==> src/rtl/axi_csr_responder.sv <==
`default_nettype none
// ============================================================================
// Module      : axi_csr_responder
// Description : Single-beat AXI4 responder mapping CSR transactions onto a
//               bank of 32-bit registers. One outstanding transaction, writes
//               win over reads, 256-bit data steered to 32-bit lanes,
//               SLVERR on illegal accesses. Reg 0 = BLOCK_ID, reg 1 = status.
// Revision    : 1.0 - initial release
// ============================================================================
module axi_csr_responder #(
  parameter int          NUM_REGS   = 16,
  parameter int          ADDR_WIDTH = 28,
  parameter logic [31:0] BLOCK_ID   = 32'hC5A0_0001
) (
  input  logic                     i_clk,
  input  logic                     i_reset,
  // write address
  input  logic                     i_awvalid,
  output logic                     o_awready,
  input  logic [ADDR_WIDTH-1:0]    i_awaddr,
  input  logic [7:0]               i_awid,
  input  logic [7:0]               i_awlen,
  // write data
  input  logic                     i_wvalid,
  output logic                     o_wready,
  input  logic [255:0]             i_wdata,
  input  logic [31:0]              i_wstrb,
  input  logic                     i_wlast,
  // write response
  output logic                     o_bvalid,
  input  logic                     i_bready,
  output logic [7:0]               o_bid,
  output logic [1:0]               o_bresp,
  // read address
  input  logic                     i_arvalid,
  output logic                     o_arready,
  input  logic [ADDR_WIDTH-1:0]    i_araddr,
  input  logic [7:0]               i_arid,
  input  logic [7:0]               i_arlen,
  // read data
  output logic                     o_rvalid,
  input  logic                     i_rready,
  output logic [255:0]             o_rdata,
  output logic [7:0]               o_rid,
  output logic [1:0]               o_rresp,
  output logic                     o_rlast,
  // user side
  input  logic [31:0]              i_status,
  output logic [NUM_REGS*32-1:0]   o_regs,
  output logic [NUM_REGS-1:0]      o_wr_pulse
);

  localparam int IDX_W = $clog2(NUM_REGS);

  localparam logic [1:0] S_IDLE  = 2'd0;
  localparam logic [1:0] S_WRITE = 2'd1;
  localparam logic [1:0] S_BRESP = 2'd2;
  localparam logic [1:0] S_RRESP = 2'd3;

  localparam logic [1:0] RESP_OKAY   = 2'b00;
  localparam logic [1:0] RESP_SLVERR = 2'b10;

  logic [1:0]            state_q, state_d;
  logic                  ready_en_q;

  logic                  aw_held_q, w_held_q;
  logic [ADDR_WIDTH-1:0] awaddr_q;
  logic [7:0]            awid_q, awlen_q;
  logic [255:0]          wdata_q;
  logic [31:0]           wstrb_q;

  logic [1:0]            bresp_q, rresp_q;
  logic [7:0]            bid_q, rid_q;
  logic [255:0]          rdata_q;
  logic [NUM_REGS-1:0]   wr_pulse_q;

  logic                  w_aw_hs, w_w_hs, w_ar_hs, w_b_hs, w_r_hs, w_commit;

  // Current value of every register as seen by reads and o_regs
  logic [31:0]           w_view [NUM_REGS];

  // Write decode
  logic [7:0]            w_lane_any;
  logic [2:0]            w_lane;
  logic                  w_zero, w_multi, w_ro;
  logic [IDX_W-1:0]      w_widx;
  logic                  w_wr_err, w_wr_ok;
  logic [3:0]            w_bstrb;
  logic [31:0]           w_lane_data, w_wr_old, w_wr_new;

  // Read decode
  logic [IDX_W-1:0]      w_ridx;
  logic                  w_rd_err;
  logic [255:0]          w_rd_data;

  assign w_aw_hs  = i_awvalid & o_awready;
  assign w_w_hs   = i_wvalid  & o_wready;
  assign w_ar_hs  = i_arvalid & o_arready;
  assign w_b_hs   = o_bvalid  & i_bready;
  assign w_r_hs   = o_rvalid  & i_rready;
  assign w_commit = (state_q == S_WRITE) & aw_held_q & w_held_q;

  // Readies stay low for one cycle after reset release
  always_ff @(posedge i_clk or posedge i_reset) begin
    if (i_reset) ready_en_q <= 1'b0;
    else         ready_en_q <= 1'b1;
  end

  // FSM state register
  always_ff @(posedge i_clk or posedge i_reset) begin
    if (i_reset) state_q <= S_IDLE;
    else         state_q <= state_d;
  end

  // FSM next-state logic; any write activity in IDLE pre-empts a read
  always_comb begin
    state_d = state_q;
    case (state_q)
      S_IDLE: begin
        if (w_aw_hs || w_w_hs) state_d = S_WRITE;
        else if (w_ar_hs)      state_d = S_RRESP;
      end
      S_WRITE: if (aw_held_q && w_held_q) state_d = S_BRESP;
      S_BRESP: if (i_bready)              state_d = S_IDLE;
      S_RRESP: if (i_rready)              state_d = S_IDLE;
      default:                            state_d = S_IDLE;
    endcase
  end

  // FSM outputs: handshake readies and response valids
  always_comb begin
    o_awready = ready_en_q & ((state_q == S_IDLE) | (state_q == S_WRITE)) & ~aw_held_q;
    o_wready  = ready_en_q & ((state_q == S_IDLE) | (state_q == S_WRITE)) & ~w_held_q;
    o_arready = ready_en_q & (state_q == S_IDLE) & ~aw_held_q & ~w_held_q
                & ~i_awvalid & ~i_wvalid;
    o_bvalid  = (state_q == S_BRESP);
    o_rvalid  = (state_q == S_RRESP);
  end

  // AW and W hold registers, filled independently, released on B handshake
  always_ff @(posedge i_clk or posedge i_reset) begin
    if (i_reset) begin
      aw_held_q <= 1'b0;
      w_held_q  <= 1'b0;
      awaddr_q  <= '0;
      awid_q    <= '0;
      awlen_q   <= '0;
      wdata_q   <= '0;
      wstrb_q   <= '0;
    end else begin
      if (w_b_hs) begin
        aw_held_q <= 1'b0;
        w_held_q  <= 1'b0;
      end
      if (w_aw_hs) begin
        aw_held_q <= 1'b1;
        awaddr_q  <= i_awaddr;
        awid_q    <= i_awid;
        awlen_q   <= i_awlen;
      end
      if (w_w_hs) begin
        w_held_q <= 1'b1;
        wdata_q  <= i_wdata;
        wstrb_q  <= i_wstrb;
      end
    end
  end

  // Write decode: strobes pick exactly one 32-bit lane, which supplies the low
  // three index bits; awaddr bits above the lane field supply the rest.
  always_comb begin
    w_lane_any = '0;
    w_lane     = 3'd0;
    for (int l = 0; l < 8; l++) begin
      w_lane_any[l] = |wstrb_q[4*l +: 4];
      if (w_lane_any[l]) w_lane = 3'(l);
    end
    w_zero  = (w_lane_any == 8'd0);
    w_multi = ((w_lane_any & (w_lane_any - 8'd1)) != 8'd0);

    w_widx      = awaddr_q[IDX_W+1:2];
    w_widx[2:0] = w_lane;
    w_ro        = (w_widx[IDX_W-1:1] == '0);

    w_wr_err = (awlen_q != 8'd0)
             | (|awaddr_q[ADDR_WIDTH-1:IDX_W+2])
             | w_multi
             | (~w_zero & w_ro);
    w_wr_ok  = ~w_wr_err & ~w_zero;

    w_bstrb     = wstrb_q[{w_lane, 2'b00} +: 4];
    w_lane_data = wdata_q[{w_lane, 5'b00000} +: 32];
    w_wr_old    = w_view[w_widx];
    for (int b = 0; b < 4; b++) begin
      w_wr_new[8*b +: 8] = w_bstrb[b] ? w_lane_data[8*b +: 8] : w_wr_old[8*b +: 8];
    end
  end

  // Read decode: register value placed in the lane named by araddr[4:2]
  always_comb begin
    w_ridx    = i_araddr[IDX_W+1:2];
    w_rd_err  = (i_arlen != 8'd0) | (|i_araddr[ADDR_WIDTH-1:IDX_W+2]);
    w_rd_data = w_rd_err ? 256'd0
                         : ({224'd0, w_view[w_ridx]} << {i_araddr[4:2], 5'b00000});
  end

  // Register bank: two read-only entries, the rest byte-writable
  for (genvar n = 0; n < NUM_REGS; n++) begin : g_reg
    if (n == 0) begin : g_id
      assign w_view[n] = BLOCK_ID;
    end else if (n == 1) begin : g_status
      assign w_view[n] = i_status;
    end else begin : g_rw
      logic [31:0] reg_q;
      // Load merged bytes when a legal write targets this register
      always_ff @(posedge i_clk or posedge i_reset) begin
        if (i_reset)                                        reg_q <= '0;
        else if (w_commit && w_wr_ok && w_widx == IDX_W'(n)) reg_q <= w_wr_new;
      end
      assign w_view[n] = reg_q;
    end
    assign o_regs[32*n +: 32] = w_view[n];
  end

  // One-cycle strobe for the register updated by a committed write
  always_ff @(posedge i_clk or posedge i_reset) begin
    if (i_reset) begin
      wr_pulse_q <= '0;
    end else begin
      wr_pulse_q <= '0;
      if (w_commit && w_wr_ok) wr_pulse_q[w_widx] <= 1'b1;
    end
  end

  // Response payloads, captured at commit (B) or AR handshake (R)
  always_ff @(posedge i_clk or posedge i_reset) begin
    if (i_reset) begin
      bresp_q <= RESP_OKAY;
      bid_q   <= '0;
      rresp_q <= RESP_OKAY;
      rid_q   <= '0;
      rdata_q <= '0;
    end else begin
      if (w_commit) begin
        bresp_q <= w_wr_err ? RESP_SLVERR : RESP_OKAY;
        bid_q   <= awid_q;
      end
      if (w_ar_hs) begin
        rresp_q <= w_rd_err ? RESP_SLVERR : RESP_OKAY;
        rid_q   <= i_arid;
        rdata_q <= w_rd_data;
      end
    end
  end

  assign o_bresp    = bresp_q;
  assign o_bid      = bid_q;
  assign o_rresp    = rresp_q;
  assign o_rid      = rid_q;
  assign o_rdata    = rdata_q;
  assign o_rlast    = 1'b1;
  assign o_wr_pulse = wr_pulse_q;

  // Inputs and address bits that carry no meaning for this block
  logic w_unused_ok;
  assign w_unused_ok = ^{i_wlast, i_araddr[1:0], awaddr_q[4:0]};

endmodule
`default_nettype wire
==> config.mk <==
export PLATFORM = asap7
export DESIGN_NAME = axi_csr_responder
export DESIGN_NICKNAME = d
export VERILOG_FILES = /design/src/rtl/axi_csr_responder.sv
export SDC_FILE = /design/constraint.sdc
export NUM_CORES = 2
export LEC_CHECK = 0
export BUFFER_PORTS_ARGS = -buffer_cell BUFx2_ASAP7_75t_R
export CAP_MARGIN = 40
export CORE_ASPECT_RATIO = 1.2
export CORE_MARGIN = 2
export CORE_UTILIZATION = 40
export CORNER = TC
export CTS_CLUSTER_DIAMETER = 25
export DETAILED_ROUTE_END_ITERATION = 10
export HOLD_SLACK_MARGIN = 12.0
export PLACE_DENSITY_LB_ADDON = 0.15
export SYNTH_ARGS = -nofsm -noshare
export SYNTH_HDL_FRONTEND = slang
export SYNTH_SLANG_ARGS = --single-unit
==> constraint.sdc <==
# times in ps, capacitances in fF
create_clock -name i_clk -period 8350 [get_ports i_clk]
set_clock_uncertainty 20 [all_clocks]
set_input_delay 1252.5 -clock i_clk [delete_from_list [all_inputs] [get_ports i_clk]]
set_output_delay 1252.5 -clock i_clk [all_outputs]
set_load 2 [all_outputs]
**Yosys cells after proc, flatten, opt, wreduce, memory -nomap -nowiden**

Index checks and enable logic that the tools add are counted.

- Register bits after elaboration: 1077
- Bits of input ports: 416
- Output and inout bits: 810
- Word-level logic and storage cells: 157

- $add $sub $neg: 1
- Order comparisons: 4
- Equal/unequal tests: 21
- Shift operators: 3
- Muxes and demuxes: 32
- Bitwise logic cells: 30
- Reductions and logical operators: 37

Operators by type and width:

| operator | count |
|---|---|
| 32-bit binary-select mux with 4-bit select | 2 |
| 256-bit two-way mux | 1 |
| 256-bit by 9-bit variable part select with 32-bit output | 1 |
| 32-bit by 8-bit left shift with 256-bit output | 1 |
| 32-bit two-way mux | 4 |
| 22-bit OR reduction | 2 |
| 4-bit == test, second input constant | 8 |
| 8-bit two-way mux | 4 |
| 4-bit OR reduction | 8 |
| 32-bit by 6-bit variable part select with 4-bit output | 1 |
| 8-bit nonzero test | 3 |
| 3-bit two-way mux | 6 |
| 1-bit logical AND | 17 |
| 1-bit AND | 16 |
| 4-bit by 3-bit == test with 1-bit output, second input constant | 4 |
| 16-bit two-way mux | 1 |
| 2-bit two-way mux | 7 |
| 5-bit >= comparator, second input constant | 2 |
| 4-bit inverter with 5-bit output | 2 |
| 8-bit AND | 1 |
| 4-bit by 2-bit == test with 1-bit output, second input constant | 2 |
| 8-bit logical NOT | 1 |
| 2-bit case mux with 4 select lines | 1 |
| 8-bit by 1-bit subtractor with 8-bit output, second input constant | 1 |
| other kinds (15) | 32 |

**Depth between registers and ports, before layout**

- Depth in word-level cells: 15
- Depth in mapped cells: 14

**Worst setup path after synthesis**

No wires, ideal clock.

- Path kind: input -> output
- Start: in i_wvalid
- End: out o_arready
- Arrival time: 1357.4 ps
- Data required time: 7077.5 ps
- Slack: 5720.1 ps
- Stages: 4
- Path buffers: 2
- Cell sequence: BUFx2 -> NOR2x1 -> AND4x1 -> BUFx2

- Cells in the longest elaborated chain, start to end: 2

RTL lines:

| what | RTL line | text |
|---|---|---|
| start, declared | 24 | `input logic i_wvalid,` |
| 1-bit inverter | 135 | `& ~i_awvalid & ~i_wvalid;` |
| 1-bit AND | 135 |  |
| end, declared | 36 | `output logic o_arready,` |

No other way between the ends.

**Final worst setup path**

Ends and elaborated chain as after synthesis.

==> results.ini <==
[run_status]
run_status = finished with violations
violations = max-slew violations

[floorplanning]
core_um2 = 2210
start_util = 0.404
io_pins = 1226
die_w_um = 47.1
die-area_um2 = 2620
die_h_um = 55.7
placementRows = 190

[power]
intPower_mw = 0.361
power_frac_clock = 0.250
power_frac_comb = 0.356
switchingPower_mw = 0.196
power_density_nw_per_um2 = 536
switching_share = 0.351
power_frac_seq = 0.394
cellLeakagePower_nw = 827
ir_drop_uv = 411

[yosys]
synth_area_leaders = DFFASRHQNx1 (45%), NAND2x1 (6.8%), AO21x1 (6.7%)
synthCells = 6390
ys_seq_area_frac = 0.455
synth_warnings = 1
synth_top_cell_area_share = 0.455
ys_ff_latch = 1068
synth.distinct_cells = 37
syn-cell-area_um2 = 890
syn_avg_cell_area_um2 = 0.139
synth_top_area_cell = DFFASRHQNx1

[layout]
final_cell_mix = BUFx2 (1183), TIEHIx1 (1077), DFFASRHQNx1 (1068)
final_nets = 8610
drive_gt1_frac = 0.311
final.fill_count = 11800
final_common_cell = BUFx2
area_delta_synth_final_pct = 16.8
antenna_cells = 0

[critical_path]
slowest_delay_ps = 67
critPathTopFamily = simple AND/OR/NAND/NOR gates
arrival_ps = 1418
required_ps = 7078
cp_slowest_cell = AND4x1
cp-start-kind = primary input
path_class = in -> out
cpMostUsedCell = BUFx2
critical_path_buf_inv_count = 2
cp-end-kind = primary output
path_max_fanout = 13
path_cells = BUFx2, NOR2x1, AND4x1, BUFx2

[route]
ant_nets = 0
vias = 73700
wl_m3_um = 16300
dr.max_layer_used = M7
dr.pass1.iters = 4
drc = 0
drt_iter0_drc = 1926
wl_per_cell_um = 3.98
wl_m2_um = 11300
via_per_inst = 8.45
wl_m4_um = 5280
routed_wl_um = 34700

[timing]
fmax_mhz = 372
worst_slew_pin_slew_ps = 375
drv_slew = 157
setup_viol = 0
slew-limit-headroom = -0.172
tns_ps = 0
hold_violations = 0
period_needed_ps = 2690
finalWorstSetupSlack_ps = 5660
rsz0062_at_grt = false
fin_crit_sh = 0.322

[cts]
cts_buffers = 59
cts_tree = built
cts_root_buffer = BUFx16f
clock-sinks = 1068
hold_buffers = 0
htreeDepth = 2
clk_pin_slew_worst_paths_ps = 18
clockBufferDepth = 3
cts_setup_buffers = 0
clock_latency_ps = 107
cts_resized = 0

[global_route]
overflow = 0
grt_pass1_vias = 61200
grt_pass1_wl_um = 46600
grt_max_degree = 150
track_usage = 0.151

[placement]
dp_slack_ps = 5663
hpwl_um = 24600
port-buffer-count = 1180
place_congestion = 0.596

[flow_run]
cap_viol_max_count = 0

[worst_hold_path]
min_path_type = reg -> reg

## per-stage QoR
step / hold slack (ps) / instances / power [mW] / util / instance area, µm²
2_1_floorplan: 35.2 / 7494 / 0.377 / - / 938
3_3_place_gp: 37.1 / 8588 / 0.418 / 0.453 / 999
3_5_place_dp: 37.2 / 8601 / 0.420 / 0.455 / 1000
4_1_cts: 36.8 / 8705 / 0.557 / 0.470 / 1040
5_1_grt: 37.9 / 8713 / 0.573 / 0.472 / 1040
6_report: 36.2 / 8713 / 0.557 / 0.472 / 1040
## cells by family after synthesis
group	share of synthesized area
AOI/OAI and AO/OA	0.288
adders and majority gates	0.000295
buffers and inverters	0.0954
DFF	0.455
other	0.0000983
and+or+nand+nor	0.161
## power groups by stage
stage          clock, mW  combinational (mW)  sequential, mW
4_1_cts            0.139               0.198           0.220
2_1_floorplan          0               0.152           0.225
3_5_place_dp           0               0.197           0.223
3_3_place_gp           0               0.195           0.222
5_1_grt            0.144               0.207           0.222
6_report           0.139               0.199           0.220
## worst paths after layout
check	start	endpoint	slack, ps	depth (start not counted)
min in group asynchronous	i_reset	g_reg[14].g_rw.reg_q[19]	1148	2
setup / recovery	i_wvalid	o_arready	5660	4
setup reg to reg	wstrb_q[26]	g_reg[15].g_rw.reg_q[15]	7501	10
hold / removal	o_rdata[198]	o_rdata[198]	36	1
hold reg to reg	o_rdata[198]	o_rdata[198]	36	1
max in group asynchronous	i_reset	wdata_q[81]	6676	5
## area by class of cell
class | instances | area, µm² | share of cell area
Clock inverter | 17 | 2.22 | 0.00213
Tie cell | 1106 | 48.4 | 0.0465
Inverter | 819 | 36.0 | 0.0346
Sequential cell | 1068 | 405 | 0.389
Tap cell | 476 | 13.9 | 0.0133
Multi-Input combinational cell | 3847 | 400 | 0.385
Clock buffer | 87 | 30.4 | 0.0293
Timing Repair Buffer | 1293 | 104 | 0.100
## worst reg2reg max path: stages (launching register included)
cell and delay [ps]:
DFFASRHQNx1 73, AND4x1 56, AND2x2 94, OAI21x1 145
BUFx3 74, BUFx3 74, AOI211x1 101, AO211x2 43
AO22x1 44, OA31x2 66, AO21x1 35
## flip-flops by register name, summed over array words and instances (netlist names), 8 cells and up
name	cells
wdata_q	256
awid_q	8
o_bid	8
o_wr_pulse	14
g.g_rw.reg_q	448
o_rid	8
awlen_q	8
o_rdata	256
wstrb_q	32
awaddr_q	23
## routing by layer
metal	track usage	up-vias
M1	-	23900
M3	0.300	6533
M7	0.000673	-
M4	0.0751	969
M2	0.322	42200
M6	0	4
M5	0.0439	13
## cell usage after synthesis (all sizes together)
cell type and count:
OR2 35, AND5 3, AO22 28, NAND2 691, OA31 31, OAI22 286, DFFASRHQN 1068, TIELO 1
BUF 654, AND3 69, AND2 101, NOR2 482, INV 819, AO32 64, OA211 379, OA21 541
TIEHI 1, OAI21 36, OR4 63, AO211 61, AND4 59, OA222 2, NAND3 1, AO33 5
MAJ 2, AO21 680, OR5 3, OR3 108, AOI211 68, AOI21 32, AO221 17
Power figures use the tool's default switching activity.
